$ cat src/rtl/mas_prog_loader_pkg.sv
// Shared definitions for the MAS16bA program loader: FSM encodings and core mode constants.
// Frame byte order is big-endian: LEN_HI, LEN_LO, then {HI, LO} per instruction word.
package mas_prog_loader_pkg;

   typedef enum logic [2:0] {
      S_IDLE     = 3'd0,
      S_LEN_HI   = 3'd1,
      S_LEN_LO   = 3'd2,
      S_DATA_HI  = 3'd3,
      S_DATA_LO  = 3'd4,
      S_WRITE    = 3'd5,
      S_CORE_RST = 3'd6,
      S_RUN      = 3'd7
   } state_t;

   localparam logic PG_RUN  = 1'b0;
   localparam logic PG_PROG = 1'b1;

   function automatic logic accepts_byte(input state_t s);
      return (s == S_LEN_HI) || (s == S_LEN_LO) || (s == S_DATA_HI) || (s == S_DATA_LO);
   endfunction

   // Only the mid-frame states count idle cycles; LEN_HI may wait indefinitely for the first byte.
   function automatic logic is_timed(input state_t s);
      return (s == S_LEN_LO) || (s == S_DATA_HI) || (s == S_DATA_LO);
   endfunction

endpackage

$ cat src/rtl/mas_idle_timer.sv
// Idle-cycle counter with clear/enable; pulses expire on the cycle the count would reach TIMEOUT.
module mas_idle_timer
   import mas_prog_loader_pkg::*;
#(
   parameter int TIMEOUT = 1024
) (
   input  logic clk,
   input  logic rst,
   input  logic clr,
   input  logic en,
   output logic expire
);

   localparam int CW = $clog2(TIMEOUT + 1);

   logic [CW-1:0] cnt;

   assign expire = en && !clr && (cnt == CW'(TIMEOUT - 1));

   always_ff @(posedge clk) begin
      if (rst || clr || expire) begin
         cnt <= '0;
      end else if (en) begin
         cnt <= cnt + CW'(1);
      end
   end

endmodule

$ cat src/rtl/mas_prog_loader.sv
// Boot sequencer: assembles big-endian 16-bit words from a byte stream, writes them to
// instruction memory, then pulses core reset and releases the core into run mode.
module mas_prog_loader
   import mas_prog_loader_pkg::*;
#(
   parameter int          ADDR_W     = 16,
   parameter int unsigned BASE_ADDR  = 0,
   parameter int          TIMEOUT    = 1024,
   parameter int          RST_CYCLES = 2
) (
   input  logic              clk,
   input  logic              rstz,
   input  logic              start,
   input  logic              in_valid,
   input  logic [7:0]        in_data,
   output logic              in_ready,
   output logic              mem_we,
   output logic [ADDR_W-1:0] mem_addr,
   output logic [15:0]       mem_wdata,
   output logic              pg,
   output logic              core_rst,
   output logic              done,
   output logic              err
);

   localparam int RCNT_W = $clog2(RST_CYCLES + 1);

   state_t            state, state_nxt;
   logic [15:0]       len;
   logic [15:0]       count;
   logic [RCNT_W-1:0] rst_cnt;
   logic              xfer;
   logic              start_load;
   logic              timer_clr;
   logic              timer_en;
   logic              expire;
   logic              last_word;

   assign in_ready  = accepts_byte(state);
   assign xfer      = in_valid && in_ready;
   assign mem_we    = (state == S_WRITE);
   assign pg        = (state == S_RUN) ? PG_RUN : PG_PROG;
   assign core_rst  = (state != S_RUN);
   assign done      = (state == S_RUN);
   assign last_word = (16'(count + 16'd1) == len);

   assign timer_en  = is_timed(state) && !xfer;
   assign timer_clr = xfer || start_load;

   mas_idle_timer #(
      .TIMEOUT (TIMEOUT)
   ) u_idle_timer (
      .clk    (clk),
      .rst    (rstz),
      .clr    (timer_clr),
      .en     (timer_en),
      .expire (expire)
   );

   always_ff @(posedge clk) begin
      if (rstz) begin
         state <= S_IDLE;
      end else begin
         state <= state_nxt;
      end
   end

   always_comb begin
      state_nxt  = state;
      start_load = 1'b0;
      case (state)
         S_IDLE, S_RUN: begin
            if (start) begin
               state_nxt  = S_LEN_HI;
               start_load = 1'b1;
            end
         end
         S_LEN_HI: begin
            if (xfer) state_nxt = S_LEN_LO;
         end
         S_LEN_LO: begin
            // Length compare uses the byte arriving now, not the not-yet-updated register.
            if (xfer) state_nxt = ({len[15:8], in_data} == 16'd0) ? S_CORE_RST : S_DATA_HI;
         end
         S_DATA_HI: begin
            if (xfer) state_nxt = S_DATA_LO;
         end
         S_DATA_LO: begin
            if (xfer) state_nxt = S_WRITE;
         end
         S_WRITE: begin
            state_nxt = last_word ? S_CORE_RST : S_DATA_HI;
         end
         S_CORE_RST: begin
            if (rst_cnt == RCNT_W'(RST_CYCLES - 1)) state_nxt = S_RUN;
         end
         default: state_nxt = S_IDLE;
      endcase
      if (expire) state_nxt = S_IDLE;
   end

   always_ff @(posedge clk) begin
      if (rstz) begin
         len       <= '0;
         count     <= '0;
         mem_addr  <= ADDR_W'(BASE_ADDR);
         mem_wdata <= '0;
         err       <= 1'b0;
         rst_cnt   <= '0;
      end else begin
         if (start_load) begin
            err      <= 1'b0;
            mem_addr <= ADDR_W'(BASE_ADDR);
            count    <= '0;
         end else if (expire) begin
            err <= 1'b1;
         end

         if (xfer) begin
            case (state)
               S_LEN_HI:  len[15:8]       <= in_data;
               S_LEN_LO:  len[7:0]        <= in_data;
               S_DATA_HI: mem_wdata[15:8] <= in_data;
               S_DATA_LO: mem_wdata[7:0]  <= in_data;
               default: ;
            endcase
         end

         // Address wraps naturally at 2^ADDR_W; no length/overflow check by design.
         if (state == S_WRITE) begin
            mem_addr <= mem_addr + ADDR_W'(1);
            count    <= count + 16'd1;
         end

         if (state == S_CORE_RST) begin
            rst_cnt <= rst_cnt + RCNT_W'(1);
         end else begin
            rst_cnt <= '0;
         end
      end
   end

endmodule

$ cat config.mk
export PLATFORM = asap7
export DESIGN_NAME = mas_prog_loader
export DESIGN_NICKNAME = d
export VERILOG_FILES = /design/src/rtl/mas_prog_loader_pkg.sv /design/src/rtl/mas_idle_timer.sv /design/src/rtl/mas_prog_loader.sv
export SDC_FILE = /design/constraint.sdc
export NUM_CORES = 1
export LEC_CHECK = 0
export BUFFER_PORTS_ARGS = -buffer_cell BUFx2_ASAP7_75t_R
export CAP_MARGIN = 20
export CORE_MARGIN = 1
export CORE_UTILIZATION = 40
export CORNER = WC
export DETAILED_ROUTE_END_ITERATION = 6
export REMOVE_ABC_BUFFERS = 1
export SYNTH_ARGS = -nofsm -noshare
export SYNTH_HDL_FRONTEND = slang
export SYNTH_SLANG_ARGS = --single-unit
export TNS_END_PERCENT = 50
$ cat constraint.sdc
# times in ps, capacitances in fF
create_clock -name clk -period 880 [get_ports clk]
set_input_delay 264 -clock clk [delete_from_list [all_inputs] [get_ports clk]]
set_output_delay 264 -clock clk [all_outputs]
set_load 2 [all_outputs]
$ cat asap7_excerpts/config.mk
# From asap7/config.mk (excerpt)
# A value set with ?= is a default, which the design's own settings replace.
export DONT_USE_CELLS          = *x1p*_ASAP7* *xp*_ASAP7*
export DONT_USE_CELLS          += SDF* ICG*
export IO_PLACER_H             ?= M4
export IO_PLACER_V             ?= M5
export MIN_ROUTING_LAYER       ?= M2
export MIN_CLK_ROUTING_LAYER   ?= M4
export MAX_ROUTING_LAYER       ?= M7
$ cat asap7_excerpts/tech.lef
# From asap7/lef/asap7_tech_1x_201209.lef (excerpt)
LAYER M2
  TYPE ROUTING ;
  DIRECTION HORIZONTAL ;
  WIDTH 0.018 ;
  PITCH 0.045 0.036 ;
END M2
LAYER M3
  TYPE ROUTING ;
  DIRECTION VERTICAL ;
  PITCH 0.036 ;
  WIDTH 0.018 ;
END M3
LAYER M4
  TYPE ROUTING ;
  DIRECTION HORIZONTAL ;
  PITCH 0.048 ;
  WIDTH 0.024 ;
END M4
LAYER M5
  TYPE ROUTING ;
  DIRECTION VERTICAL ;
  PITCH 0.048 ;
  WIDTH 0.024 ;
END M5
LAYER M6
  TYPE ROUTING ;
  DIRECTION HORIZONTAL ;
  PITCH 0.064 ;
  WIDTH 0.032 ;
END M6
LAYER M7
  TYPE ROUTING ;
  DIRECTION VERTICAL ;
  PITCH 0.064 ;
  WIDTH 0.032 ;
  TYPE ROUTING ;
  DIRECTION VERTICAL ;
END M7
# From asap7/lef/asap7sc7p5t_28_R_1x_220121a.lef (excerpt)
SITE asap7sc7p5t
  CLASS CORE ;
  SIZE 0.054 BY 0.270 ;
END asap7sc7p5t
$ cat asap7_excerpts/setRC.tcl
# From asap7/setRC.tcl (excerpt)
# Resistance in kohm and capacitance in fF, per um of wire. Final timing uses extracted values instead.
set_layer_rc -layer M2 -resistance 4.62311E-02 -capacitance 1.84542E-01
set_layer_rc -layer M3 -resistance 3.63251E-02 -capacitance 1.53955E-01
set_layer_rc -layer M4 -resistance 2.03083E-02 -capacitance 1.89434E-01
set_layer_rc -layer M5 -resistance 1.93005E-02 -capacitance 1.71593E-01
set_layer_rc -layer M6 -resistance 1.18619E-02 -capacitance 1.76146E-01
set_layer_rc -layer M7 -resistance 1.25311E-02 -capacitance 1.47030E-01
set_wire_rc -signal -resistance 3.23151E-02 -capacitance 1.73323E-01
set_wire_rc -clock -resistance 5.13971E-02 -capacitance 1.44549E-01
$ cat asap7_excerpts/cells.lib
/* Parts of the Liberty data used for synthesis and timing (excerpt, values as in the source).
   Cells: for some kinds of gate, the type with the most instances after synthesis of run 1. Some
   cells of the worst setup path after layout of run 1 are included. Delay tables are given for some
   arcs of that path. The other tables are samples, cut to their first index points. Units and
   nominal conditions, the same in each file, are given once. Everything else is left out. */
/* asap7/lib/NLDM/asap7sc7p5t_INVBUF_RVT_SS_nldm_220122.lib.gz */
library (asap7sc7p5t_INVBUF_RVT_SS_nldm_211120) {
  delay_model : table_lookup;
  capacitive_load_unit (1,ff);
  leakage_power_unit : "1pW";
  time_unit : "1ps";
  voltage_unit : "1V";
  input_threshold_pct_fall : 50;
  input_threshold_pct_rise : 50;
  nom_temperature : 100;
  nom_voltage : 0.63;
  output_threshold_pct_fall : 50;
  output_threshold_pct_rise : 50;
  slew_lower_threshold_pct_fall : 10;
  slew_lower_threshold_pct_rise : 10;
  slew_upper_threshold_pct_fall : 90;
  slew_upper_threshold_pct_rise : 90;
  operating_conditions (PVT_0P63V_100C) {
    process : 1;
    temperature : 100;
    voltage : 0.63;
  }
  lu_table_template (delay_template_7x7_x1) {
    variable_1 : input_net_transition;
    variable_2 : total_output_net_capacitance;
  }
  power_lut_template (power_template_7x7_x1) {
    variable_1 : input_transition_time;
    variable_2 : total_output_net_capacitance;
  }
  cell (BUFx2_ASAP7_75t_R) {
    area : 0.0729;
    leakage_power () {
      value : 1885.9;
    }
    pin (Y) {
      direction : output;
      function : "A";
      internal_power () {
        related_pin : "A";
        rise_power (power_template_7x7_x1) {
          index_1 ("5, 10");
          index_2 ("1.44, 2.88, 5.76");
          values ( \
            "0.136934, 0.143171, 0.148052", \
            "0.135041, 0.141069, 0.146002" \
          );
        }
      }
    }
    pin (A) {
      direction : input;
      capacitance : 0.5065;
    }
  }
  cell (INVx1_ASAP7_75t_R) {
    area : 0.04374;
    leakage_power () {
      value : 707.158;
    }
    pin (Y) {
      direction : output;
      function : "!A";
      timing () {
        related_pin : "A";
        timing_sense : negative_unate;
        timing_type : combinational;
        cell_rise (delay_template_7x7_x1) {
          index_1 ("5, 10, 20, 40, 80, 160, 320");
          index_2 ("0.72, 1.44, 2.88, 5.76, 11.52, 23.04, 46.08");
          values ( \
            "9.93603, 14.6233, 23.8787, 42.3144, 79.1168, 152.711, 299.817", \
            "11.7055, 16.4251, 25.6911, 44.1006, 80.8881, 154.471, 301.598", \
            "15.21, 20.0288, 29.3156, 47.7034, 84.4857, 158.116, 305.027", \
            "20.1677, 26.8262, 36.9058, 55.3468, 92.0173, 165.379, 312.396", \
            "26.7299, 36.0015, 49.924, 70.5385, 107.323, 180.453, 327.172", \
            "35.0102, 47.861, 67.3146, 96.2208, 137.845, 211.234, 357.597", \
            "45.5214, 63.2034, 89.6068, 130.32, 188.379, 272.288, 419.513" \
          );
        }
      }
    }
    pin (A) {
      direction : input;
      capacitance : 0.578766;
    }
  }
}
/* asap7/lib/NLDM/asap7sc7p5t_SEQ_RVT_SS_nldm_220123.lib */
library (asap7sc7p5t_SEQ_RVT_SS_nldm_220123) {
  lu_table_template (delay_template_7x7) {
    variable_1 : input_net_transition;
    variable_2 : total_output_net_capacitance;
  }
  power_lut_template (passive_power_template_7x1) {
    variable_1 : input_transition_time;
  }
  cell (DFFHQNx1_ASAP7_75t_R) {
    area : 0.2916;
    leakage_power () {
      value : 3148.24;
    }
    pin (QN) {
      direction : output;
      function : "IQN";
      timing () {
        related_pin : "CLK";
        timing_sense : non_unate;
        timing_type : rising_edge;
        cell_rise (delay_template_7x7) {
          index_1 ("5, 10, 20, 40, 80, 160, 320");
          index_2 ("0.72, 1.44, 2.88, 5.76, 11.52, 23.04, 46.08");
          values ( \
            "68.8935, 76.5347, 89.0468, 110.158, 148.157, 222.098, 369.315", \
            "70.7005, 78.3365, 90.8545, 111.962, 149.964, 223.905, 371.122", \
            "74.3807, 82.0118, 94.5251, 115.641, 153.635, 227.579, 374.803", \
            "81.1795, 88.81, 101.323, 122.435, 160.434, 234.392, 381.591", \
            "91.51, 99.1698, 111.686, 132.8, 170.79, 244.732, 391.961", \
            "106.218, 113.873, 126.389, 147.51, 185.513, 259.439, 406.666", \
            "126.752, 134.408, 146.944, 168.06, 206.058, 280.033, 427.459" \
          );
        }
      }
    }
    pin (CLK) {
      direction : input;
      capacitance : 0.446638;
      internal_power () {
        when : "(!D * !QN)";
        fall_power (passive_power_template_7x1) {
          index_1 ("5, 10");
          values ( \
            "0.451302, 0.449199" \
          );
        }
      }
    }
    pin (D) {
      direction : input;
      capacitance : 0.524726;
    }
    ff (IQN,IQNN) {
      clocked_on : "CLK";
      next_state : "!D";
    }
  }
}
/* asap7/lib/NLDM/asap7sc7p5t_SIMPLE_RVT_SS_nldm_211120.lib.gz */
library (asap7sc7p5t_SIMPLE_RVT_SS_nldm_211120) {
  lu_table_template (delay_template_7x7_x1) {
    variable_1 : input_net_transition;
    variable_2 : total_output_net_capacitance;
  }
  cell (NAND2x1_ASAP7_75t_R) {
    area : 0.08748;
    leakage_power () {
      value : 1019.9;
    }
    pin (Y) {
      direction : output;
      function : "(!A) + (!B)";
    }
    pin (A) {
      direction : input;
      capacitance : 0.924899;
    }
    pin (B) {
      direction : input;
      capacitance : 0.924444;
    }
  }
  cell (OR3x1_ASAP7_75t_R) {
    area : 0.08748;
    pin (Y) {
      direction : output;
      function : "(A) + (B) + (C)";
      timing () {
        related_pin : "B";
        timing_sense : positive_unate;
        timing_type : combinational;
        cell_fall (delay_template_7x7_x1) {
          index_1 ("5, 10, 20, 40, 80, 160, 320");
          index_2 ("0.72, 1.44, 2.88, 5.76, 11.52, 23.04, 46.08");
          values ( \
            "42.4077, 47.9222, 56.9502, 72.4398, 101.04, 156.972, 268.35", \
            "43.5176, 49.032, 58.0555, 73.559, 102.169, 158.074, 269.471", \
            "45.6194, 51.1394, 60.1678, 75.676, 104.29, 160.214, 271.598", \
            "49.9718, 55.5064, 64.4964, 80.0209, 108.62, 164.55, 275.939", \
            "57.4705, 63.2275, 72.5394, 88.192, 116.881, 172.776, 284.184", \
            "68.266, 74.3146, 83.9435, 100.062, 129.31, 185.488, 296.961", \
            "84.5039, 91.0734, 101.278, 117.925, 147.395, 203.894, 316.015" \
          );
        }
      }
    }
    pin (A) {
      direction : input;
      capacitance : 0.549179;
    }
    pin (B) {
      direction : input;
      capacitance : 0.510903;
    }
    pin (C) {
      direction : input;
      capacitance : 0.511424;
    }
  }
}
# Word level (Yosys, flattened, before mapping)
# Cells that the tools add are included.
[op_classes]
bitwise_logic = 1
n_addsub = 4
reduce_logical = 26
n_eq_ne = 17
n_mux = 15
[ops]
columns = ["cell", "count"]
rows = [
  ["16-bit two-way mux", 3],
  ["16-bit by 1-bit adder with 16-bit output, second input constant", 2],
  ["3-bit two-way mux", 8],
  ["3-bit case mux with 7 select lines", 1],
  ["16-bit equality test", 1],
  ["16-bit logical NOT", 1],
  ["3-bit equality test, second input constant", 4],
  ["2-bit inequality test, second input constant", 6],
  ["11-bit by 1-bit adder with 11-bit output, second input constant", 1],
  ["11-bit by 10-bit equality test with 1-bit output, second input constant", 1],
  ["1-bit logical OR", 8],
  ["2-bit AND reduction", 4],
  ["2-bit OR reduction", 4],
  ["3-bit by 2-bit equality test with 1-bit output, second input constant", 2],
  ["6-bit AND reduction", 1],
  ["1-bit logical AND", 4],
  ["3-bit by 1-bit equality test with 1-bit output, second input constant", 1],
  ["3-bit logical NOT", 1],
  ["1-bit two-way mux", 3],
  ["3-bit inequality test, second input constant", 1],
  ["2-bit by 1-bit adder with 2-bit output, second input constant", 1],
  ["2-bit by 1-bit equality test with 1-bit output, second input constant", 1],
  ["1-bit logical NOT", 2],
  ["2-bit nonzero test", 1],
  ["1-bit NOT", 1],
]
[word_totals]
inputBits = 12
word_cells = 73
output_inout_bits = 38
ff_bits = 81

# Longest topological paths before layout
# Gate-level depths: netlist of run 1.
[depth]
ltp_word = 10
ltp_mapped = 9
mapped_depth_nobuf = 7

# Modules after synthesis
# From an unflattened synthesis of run 1, not the netlist that was laid out.
[unflattened]
hier_cells = 545
area_unflattened_um2 = 66.981
[by_module_without_submodules]
columns = ["module", "seq_area_each_um2", "area_each_um2", "instances", "cells_each"]
rows = [
  ["mas_prog_loader", 20.412, 59.224, 1, 491],
  ["mas_idle_timer", 3.208, 7.757, 1, 54],
]

# Worst setup path before layout of run 1
# Ideal clock, no wire load.
[synth_path]
kind = "reg2reg"
from = "register mem_addr[0]"
to = "register mem_addr[15]"
t_required_ps = 851.7
synth_period_minus_slack_ps = 588.5
path_buffers = 0
stages_incl_launch_ff = 8
slack_ps = 291.5
arrival_time_ps = 560.2
setup_ps = 28.3
path_cell_list = "DFFHQNx1 OR4x2 OR5x2 OR5x2 OR3x1 OR3x1 NOR2x1 OA21x2"
[synth_between]
elab_chain_len = 2
[synth_rtl]
columns = ["item", "line_no", "rtl"]
rows = [
  ["start: declaration", "mas_prog_loader.sv:18", "output logic [ADDR_W-1:0] mem_addr,"],
  ["start signal: assignment", "mas_prog_loader.sv:106", "mem_addr <= ADDR_W'(BASE_ADDR);"],
  ["start signal: assignment", "mas_prog_loader.sv:113", "mem_addr <= ADDR_W'(BASE_ADDR);"],
  ["start signal: assignment", "mas_prog_loader.sv:131", "mem_addr <= mem_addr + ADDR_W'(1);"],
  ["16-bit by 1-bit adder with 16-bit output", "mas_prog_loader.sv:131", ""],
  ["16-bit two-way mux", "mas_prog_loader.sv:130", "if (state == S_WRITE) begin"],
]
# No other way between the ends.
# A chain may end at the register's enable or synchronous reset.

# Worst setup path after layout of run 1
[layout_path]
from = "register state[1]"
to = "output mem_we"
[layout_between]
elab_chain_len = 1
[layout_rtl]
columns = ["item", "line_no", "rtl"]
rows = [
  ["start: declaration", "mas_prog_loader.sv:28", "state_t state, state_nxt;"],
  ["start signal: assignment", "mas_prog_loader.sv:64", "state <= state_nxt;"],
  ["3-bit equality test", "mas_prog_loader.sv:41", "assign mem_we = (state == S_WRITE);"],
  ["end: declaration", "mas_prog_loader.sv:17", "output logic mem_we,"],
]
# No other way between the ends.

# Use of the excerpt's cells after synthesis of run 1
[synth_cell_usage]
columns = ["lib_cell", "count", "total_area_um2"]
rows = [
  ["DFFHQNx1", 81, 23.620],
  ["BUFx2", 66, 4.811],
  ["INVx1", 65, 2.843],
  ["NAND2x1", 49, 4.287],
  ["OR3x1", 45, 3.937],
  ["types not in the excerpt (28)", 234, 25.661],
  ["total", 540, 65.158],
]

# Cell delays on the worst setup path of the routed design of run 1
# Loads are pin plus wire capacitance. Wire resistance can move a delay away from a plain table lookup.
[layout_launch]
kind = "reg2out"
launch_clock_arrival_ps = 92.5
[layout_path_arcs]
columns = ["lib_cell", "arc", "edge_in_out", "input_wire_delay_ps", "input_transition_ps", "fanout", "load_cap_fF", "cell_delay_ps"]
rows = [
  ["DFFHQNx1", "CLK->QN", "rise->rise", 0.0, 36.9, 11, 7.84, 134.4],
  ["INVx1", "A->Y", "rise->fall", 1.4, 130.4, 5, 3.41, 58.0],
  ["OR3x1", "B->Y", "fall->fall", 0.2, 65.9, 11, 8.93, 99.0],
  ["INVx1", "A->Y", "fall->rise", 3.3, 107.6, 2, 1.11, 35.2],
  ["BUFx2", "A->Y", "rise->rise", 0.1, 43.3, 1, 2.17, 40.1],
]
[layout_path_end]
arrival_time_ps = 464.4
t_required_ps = 616.0
slack_ps = 151.6

==> out/results.ini, run 1 <==
[critical_path]
cp_common_cell=INVx1
slowest_delay_ps=134
crit_type=reg2out
cp-end-kind=output port
cp_num_buf_inv=3
cp_cell_sequence=INVx1, OR3x1, INVx1, BUFx2
crit_fanout=11
critPathLaunchType=register
cp.arrival_ps=464
worstPathRequired_ps=616
crit_family=flip-flops
critical_path.slowest_cell=DFFHQNx1

[layout]
seq_area_sq_um=23.6
instances_no_fill=635
fin_area_sq_um=68.7
nNetsFinal=550
drive_gt1_share_pct=32.0
multi_input_area_sq_um=33.8
fillers=814
areaGrowthSynthToFinish_pct=5.42
antenna_cells=0

[clocking]
postCtsSetupBuffers=0
cts_buffers=9
cts.sinks=81
clock_latency_ps=95
ctsHoldBuffers=0
cts_tree=done
clock_path_buffers=2
clkTransAtPathRegs_ps=37
cts-resized-gates=0
cts-htree-levels=3
clockRootBuffer=BUFx4

[sta]
hold-worst-slack_ps=95.7
final.min_clock_period_ps=728
fmax_mhz=1370
timing.final.ws_setup_ps=152
slew_viol_final=0
fin_setup_tns_ps=0
finalCritPeriodShare_pct=82.8
rsz0062_at_grt=no
worst_pin_slew_ps=213
slew-limit-headroom_pct=33.3
fin_skew_ps=7.71
setup_violations=0
hold_violations=0

[place]
dp_slack_ps=234
port_buffers=49
place_inst=619
gp_congestion=0.548
placed_area_sq_um=66.9
dpl.hpwl_microns=862

[route]
drtPass1Iterations=4
wl_per_cell_microns=1.90
ant_nets=0
drt_iter0_drc=116
vias=4462
drc=0
vias_per_cell=7.03
wl_microns=1210

[power]
leakage_nw=909
vdd_drop_max_v=0.000862
power_density_nw_per_um2=2580

[synth]
netlist.area_leader.share_pct=36.2
seq_area_frac_synth_pct=36.2
synth_ff_type=DFFHQNx1
synth.largest_area_cell=DFFHQNx1
ys_warn_count=1
async_reset_ff_share_pct=0
syn_inst=540
ys_top_cells_by_area=DFFHQNx1, BUFx2, OA211x2, NAND2x1, OR3x1
syn-cell-area_sq_um=65.2
yosysMostFrequentCell=DFFHQNx1
avgSynthCellArea_sq_um=0.121
synth_top_cells_by_count=DFFHQNx1, BUFx2, INVx1, NAND2x1, OR3x1
yosys_register_bits=81
ys_types=33

[global_route]
grt_pass1_vias=4156
grt_max_degree=47
globalRouteOverflowTotal=0
grt_pass1_wl_microns=1960
gr-usage-all-layers_pct=7.01

[hold_path]
hp-class=reg2reg

[flow_run]
drv_cap=0

[die]
num_rows=46
start_util_pct=41.3
die_h_microns=14.8
dieArea_sq_um=218
die_x_microns=14.8
ioPinCount=50
core_area_sq_um=158

[run_status]
status=complete, no violations

==> flip-flops by register name, indices dropped and copies added, names as in the netlist <==
register,count
len,16
count,16
rst_cnt,2
u_idle_timer.cnt,11
mem_wdata,16
err,1
mem_addr,16
state,3
==> stage by stage <==
| step | util (%) | total power, mW |
|---|---|---|
| after floorplan | - | 0.123 |
| after global placement | 42.5 | 0.130 |
| after detailed placement | 42.5 | 0.130 |
| after CTS | 43.6 | 0.178 |
| after global routing | 43.6 | 0.183 |
| final | 43.6 | 0.177 |
==> worst paths after layout <==
kind,slack [ps],to,start,cells after the start
worst min register to register,96,u_idle_timer.cnt[10],u_idle_timer.cnt[10],2
worst max register to register,246,count[5],state[1],8
worst max-delay path,152,mem_we,state[1],4
worst min-delay path,96,u_idle_timer.cnt[10],u_idle_timer.cnt[10],2
==> layer usage <==
metal	GRT usage, %	vias up	wire (microns)
M2	16.4	2458	512
M4	1.86	35	74
M5	2.19	0	33
M3	13.6	180	586
M6	0	0	0
M1	-	1789	-
M7	0	-	0
==> worst reg2reg max path, stage by stage (launching register included) <==
cell and delay (ps):
DFFHQNx1 134, INVx1 59, OR3x1 99, INVx1 39
BUFx2 100, NOR2x1 90, AO21x1 49, AO21x1 31
AND2x2 29
==> cell families (layout without fill, tap and decap cells) <==
logic type	count (synthesis)	in the layout	share of synthesized area, %
xor gates and xnor gates	24	24	5.91
DFF	81	81	36.2
buffers and inverters	132	135	11.8
and+or+nand+nor	178	178	24.9
AOI/OAI and AO/OA	125	125	21.1
==> placed cells by master (no fill, tap or decap), drive strengths merged, types with 2 or more instances in the layout <==
cell type and n:
OA21 13, OR3 45, AND4 5, AO32 2, OAI21 14, AO21 35, AND2 10, OA211 38
OR4 12, AND5 3, OR2 10, AND3 23, BUF 64, XOR2 3, XNOR2 21, DFFHQN 81
NOR2 15, INV 70, NAND2 49, OR5 5, AOI21 16
==> area by class of cell <==
class / count / share of cell area, %
clock buffer: 11 / 1.61
timing repair buffer: 53 / 5.63
tap: 92 / 3.91
sequential: 81 / 34.4
multi-input combinational: 327 / 49.2
inverter: 66 / 4.25
clock inverter: 5 / 0.976
==> where the power goes <==
group | internal, mW | leakage, nW | switching, mW
clock network | 0.0195 | 25.2 | 0.0316
registers | 0.0903 | 205 | 0.00399
logic | 0.0154 | 679 | 0.0156
Power figures use the tool's default switching activity.
==> run 2: changes to the inputs <==
--- a/config.mk
+++ b/config.mk
@@ -5,6 +5,7 @@
 export SDC_FILE = /design/constraint.sdc
 export NUM_CORES = 1
 export LEC_CHECK = 0
+export ABC_AREA = 1
 export BUFFER_PORTS_ARGS = -buffer_cell BUFx2_ASAP7_75t_R
 export CAP_MARGIN = 20
 export CORE_MARGIN = 1
==> constraint.sdc (replaced) <==
# times in ps, capacitances in fF
create_clock -name clk -period 620 [get_ports clk]
set_input_delay 186 -clock clk [delete_from_list [all_inputs] [get_ports clk]]
set_output_delay 186 -clock clk [all_outputs]
set_load 2 [all_outputs]
==> run 2 against run 1 <==
Net effect:
- final cell count increased by 9.3%
- setup slack lost 120 ps
- utilization decreased by 1.1 points
- critical path type unchanged
- largest power group unchanged
==> out/results.ini, run 2 <==
[run_status]
status=complete, no violations

[critical_path]
crit_fanout=6  ; -5
cp_num_cells=4  ; unchanged
r2r-start=count[0]
startpoint=state[2]
crit_type=reg2out
crit_family=flip-flops
r2r_end=state[0]
worstPathRequired_ps=434  ; -182 ps
reg2regPathDepth=12  ; +4
reg2reg_slack_ps=105  ; -142 ps
critical_path.slowest_cell=DFFHQNx1
cp-end-kind=output port
cp.arrival_ps=401  ; -63 ps
cp_cell_sequence=INVx2, NOR2x1, OR3x1, BUFx2
critPathLaunchType=register
cp-endpoint=in_ready
cp_num_buf_inv=2  ; -1
slowest_delay_ps=114  ; -20 ps

[synth]
yosysMostFrequentCell=INVx1
avgSynthCellArea_sq_um=0.121  ; -0.11%
synth.largest_area_cell=DFFHQNx1
synth_top_cells_by_count=INVx1, DFFHQNx1, NAND2x1, BUFx2, NOR2x1
yosys_register_bits=81  ; unchanged
async_reset_ff_share_pct=0  ; unchanged
synth_ff_type=DFFHQNx1
seq_area_frac_synth_pct=33.3  ; -3.0 points
syn_inst=589  ; +9.1%
syn-cell-area_sq_um=71.0  ; +9.0%
ys_types=35  ; +6.1%
ys_warn_count=1  ; unchanged
netlist.area_leader.share_pct=33.3  ; -3.0 points
ys_top_cells_by_area=DFFHQNx1, NAND2x1, OA211x2, BUFx2, NOR2x1

[route]
drc=0  ; unchanged
wl_microns=1220  ; +0.83%
vias=4485  ; +0.52%
vias_per_cell=6.46  ; -8.0%
ant_nets=0  ; unchanged
wl_per_cell_microns=1.75  ; -7.7%
drtPass1Iterations=3  ; -1
drt_iter0_drc=98  ; -16%

[sta]
slew-limit-headroom_pct=32.3  ; -1.0 points
finalCritPeriodShare_pct=94.7
fmax_mhz=1700
final.min_clock_period_ps=587
setup_violations=0  ; unchanged
worst_pin_slew_ps=217  ; +3.24 ps
slew_viol_final=0  ; unchanged
rsz0062_at_grt=no
fin_setup_tns_ps=0  ; unchanged
hold_violations=0  ; unchanged
hold-worst-slack_ps=85.6  ; -10.1 ps
fin_skew_ps=5.51  ; -2.20 ps

[clocking]
clkTransAtPathRegs_ps=36  ; about the same
postCtsSetupBuffers=0  ; unchanged
clock_latency_ps=93  ; -2 ps
cts_buffers=9  ; unchanged
cts_tree=done
clock_path_buffers=2  ; unchanged
cts.sinks=81  ; unchanged
clockRootBuffer=BUFx4
cts-resized-gates=0  ; unchanged
cts-htree-levels=3  ; unchanged
ctsHoldBuffers=0  ; unchanged

[global_route]
use_m2_pct=16.1  ; -0.31 points
busiest_layer=M2
grt_pass1_vias=4272  ; +2.8%
grt_util_m3_pct=12.5  ; -1.2 points
grt_max_degree=37  ; -21%
globalRouteOverflowTotal=0  ; unchanged
grtUsagem4_pct=2.70  ; +0.84 points
gr-usage-all-layers_pct=6.70  ; -0.31 points
grt_pass1_wl_microns=2010  ; +2.2%

[power]
power_density_nw_per_um2=4980  ; +93%
vdd_drop_max_v=0.00155  ; +79%
leakage_nw=943  ; +3.7%

[layout]
nNetsFinal=603  ; +9.6%
areaGrowthSynthToFinish_pct=5.26
fillers=852  ; +4.7%
antenna_cells=0  ; unchanged
drive_gt1_share_pct=32.7  ; +0.67 points
final_common_cell=INVx1
mostFrequentLayoutCells=INVx1, DFFHQNx1, NAND2x1, BUFx2, NOR2x1

[die]
core_area_sq_um=176  ; +12%
start_util_pct=40.4  ; -0.95 points
ioPinCount=50  ; unchanged
dieArea_sq_um=235  ; +7.7%
die_x_microns=15.3  ; +3.8%
die_h_microns=15.3  ; +3.8%
num_rows=49  ; +6.5%

[place]
dpl.hpwl_microns=926  ; +7.3%
gp_congestion=0.550  ; +0.36%
port_buffers=49  ; unchanged

[flow_run]
drv_cap=0  ; unchanged

[hold_path]
hp-class=reg2reg

-- run 2: per-layer routing --
metal	up-vias	wire length, microns	share of wire (%)
M7	-	0	0
M6	0	0	0
M5	0	22	1.8
M4	23	91	7.5
M3	158	550	45
M2	2456	551	45
M1	1848	-	-
-- run 2: cell families after synthesis --
| kind of cell | Yosys count | share of synthesized area, % |
|---|---|---|
| xor gates and xnor gates | 24 | 5.52 |
| AOI/OAI and AO/OA | 114 | 18.9 |
| DFF | 81 | 33.3 |
| buffers and inverters | 161 | 13.1 |
| and+or+nand+nor | 209 | 29.2 |
-- run 2: worst min path at each step --
| stage | start | to | depth (start not counted) |
|---|---|---|---|
| floorplan | mem_addr[14] | mem_addr[14] | 1 |
| global placement | mem_addr[14] | mem_addr[14] | 1 |
| detailed placement | mem_addr[14] | mem_addr[14] | 1 |
| CTS | mem_addr[14] | mem_addr[14] | 1 |
| global route | mem_addr[14] | mem_addr[14] | 1 |
| finish | mem_addr[14] | mem_addr[14] | 1 |
-- run 2: area by class of cell --
class	count	area (sq um)	area share [%]
clock inverter	1	0.0729	0.0976
multi-input combinational	347	38.1	50.9
clock buffer	15	1.62	2.17
timing repair buffer	55	4.08	5.46
inverter	97	4.40	5.89
tap	98	2.86	3.82
sequential	81	23.6	31.6
-- run 2: per-stage QoR --
step / instance area (sq um) / instances / utilization [%] / power, mW / setup WS, ps
after floorplan: 66.1 / 525 / - / 0.275 / 54.0
after global placement: 73.0 / 678 / 41.6 / 0.302 / 110
after detailed placement: 73.0 / 678 / 41.6 / 0.302 / 104
after CTS: 74.7 / 694 / 42.5 / 0.375 / 28.0
after global routing: 74.7 / 694 / 42.5 / 0.387 / 15.2
final: 74.7 / 694 / 42.5 / 0.372 / 32.9
-- run 2: power by group --
group,switching [mW],internal [mW],total (mW)
Clock,0.0406,0.0355,0.0761
Combinational,0.0841,0.0562,0.141
Sequential,0.0111,0.144,0.155
Total,0.136,0.235,0.372
==> run 3: changes to the inputs <==
--- a/config.mk
+++ b/config.mk
@@ -8,10 +8,12 @@
 export ABC_AREA = 1
 export BUFFER_PORTS_ARGS = -buffer_cell BUFx2_ASAP7_75t_R
 export CAP_MARGIN = 20
+export CORE_ASPECT_RATIO = 0.9
 export CORE_MARGIN = 1
 export CORE_UTILIZATION = 40
 export CORNER = WC
 export DETAILED_ROUTE_END_ITERATION = 6
+export RECOVER_POWER = 25
 export REMOVE_ABC_BUFFERS = 1
 export SYNTH_ARGS = -nofsm -noshare
 export SYNTH_HDL_FRONTEND = slang
==> run 3 against run 2 <==
Net effect:
- clock power up 37%
- global-route usage down 0.072 points
- utilization up 0.72 points
- register-to-register slack worse by 5 ps
==> out/results.ini, run 3 (synthesized netlist as in run 2, its figures left out) <==
[die]
ioPinCount=50  ; unchanged
die_h_microns=14.6  ; -4.5%
dieArea_sq_um=235  ; about the same
num_rows=46  ; -6.1%
core_area_sq_um=174  ; -1.2%
start_util_pct=40.9  ; +0.47 points
die_x_microns=16.0  ; +4.7%

[clocking]
clkTransAtPathRegs_ps=38  ; +2 ps
cts-resized-gates=0  ; unchanged
cts_buffers=9  ; unchanged
clockRootBuffer=BUFx4
cts_tree=done
cts-htree-levels=3  ; unchanged
cts.sinks=81  ; unchanged
clock_path_buffers=2  ; unchanged
postCtsSetupBuffers=0  ; unchanged
ctsHoldBuffers=0  ; unchanged
clock_latency_ps=94  ; about the same

[layout]
antenna_cells=0  ; unchanged
drive_gt1_share_pct=32.2  ; -0.51 points
mostFrequentLayoutCells=INVx1, DFFHQNx1, NAND2x1, BUFx2, NOR2x1
areaGrowthSynthToFinish_pct=5.79
final_common_cell=INVx1
instances_no_fill=685  ; -1.3%
nNetsFinal=601  ; -0.33%

[sta]
fin_skew_ps=6.69  ; +1.18 ps
worst_pin_slew_ps=235  ; +18.3 ps
setup_violations=0  ; unchanged
fmax_mhz=1710  ; +0.50%
final.min_clock_period_ps=584  ; -2.92 ps
slew-limit-headroom_pct=26.6  ; -5.7 points
slew_viol_final=0  ; unchanged
rsz0062_at_grt=no
fin_setup_tns_ps=0  ; unchanged
hold_violations=0  ; unchanged
finalCritPeriodShare_pct=94.2  ; -0.47 points

[place]
gp_congestion=0.583  ; +6.0%
dpl.hpwl_microns=919  ; -0.76%
place_inst=670  ; -1.2%
port_buffers=49  ; unchanged

[critical_path]
crit_fanout=6  ; unchanged
cp-end-kind=output port
cp.arrival_ps=398  ; -3 ps
critPathLaunchType=register
worstPathRequired_ps=434  ; about the same
crit_type=reg2out

[global_route]
grt_max_degree=52  ; +41%
gr-usage-all-layers_pct=6.63  ; -0.072 points
grt_pass1_wl_microns=2030  ; +0.95%
grt_pass1_vias=4342  ; +1.6%
globalRouteOverflowTotal=0  ; unchanged

[route]
wl_m2_microns=562  ; +2.0%
drtPass1Iterations=4  ; +1
wl_m4_microns=79  ; -13%
top_layer_used=M5
wl_microns=1230  ; +0.74%
vias_per_cell=6.54  ; +1.3%
dr_wl_m3_microns=562  ; +2.2%
drt_iter0_drc=108  ; +10%
wl_per_cell_microns=1.79  ; +2.1%
vias=4483  ; -0.045%
drc=0  ; unchanged
ant_nets=0  ; unchanged

[flow_run]
drv_cap=0  ; unchanged

[power]
leakage_nw=959  ; +1.7%
vdd_drop_max_v=0.00172  ; +11%
power_density_nw_per_um2=5310  ; +6.6%

[hold_path]
hp-class=reg2reg

[run_status]
status=complete, no violations

## run 3: cell count changes in the layout (fill, tap and decap cells not counted), sizes merged
| cell | previous run | this run |
|---|---|---|
| BUF | 70 | 67 |
## run 3: final timing paths
| kind | from | endpoint | slack, ps | cells after the start |
|---|---|---|---|---|
| min reg2reg | mem_addr[14] | mem_addr[14] | 86 | 1 |
| min | mem_addr[14] | mem_addr[14] | 86 | 1 |
| max reg2reg | state[2] | mem_addr[5] | 100 | 9 |
| max | state[2] | in_ready | 36 | 4 |
## run 3: area by class of cell
type / count / area (sq um)
well taps: 92 / 2.68
clock buffers: 14 / 2.41
inverters: 97 / 4.39
fillers: 873 / 98.6
clock inverters: 1 / 0.0729
repair buffers: 53 / 3.86
flip-flops and latches: 81 / 23.6
multi-input cells: 347 / 38.1
## run 3: critical path, cell delays in order, from the launching register on
cell	delay, ps
DFFHQNx1	115
INVx2	37
NOR2x1	43
OR3x1	67
BUFx2	42
## run 3: where the power goes
part	internal, mW	switching (mW)
combinational	0.0554	0.0838
clock	0.0620	0.0419
sequential	0.143	0.0110
## run 3: metrics by stage
stage	utilization, %	hold WS [ps]	instance area (sq um)	power, mW	setup WS (ps)
2_1_floorplan	-	81.8	66.1	0.275	54.0
3_3_place_gp	41.9	86.0	72.7	0.300	97.8
3_5_place_dp	41.9	85.9	72.7	0.301	101
4_1_cts	43.3	87.2	75.2	0.401	31.2
5_1_grt	43.2	90.7	75.1	0.414	15.8
6_report	43.2	86.2	75.1	0.399	35.9
## run 3: metal layers
metal / track usage [%] / vias up
M7: 0 / -
M6: 0 / 0
M5: 1.50 / 0
M4: 2.44 / 21
M3: 12.6 / 186
M2: 15.8 / 2434
M1: - / 1842
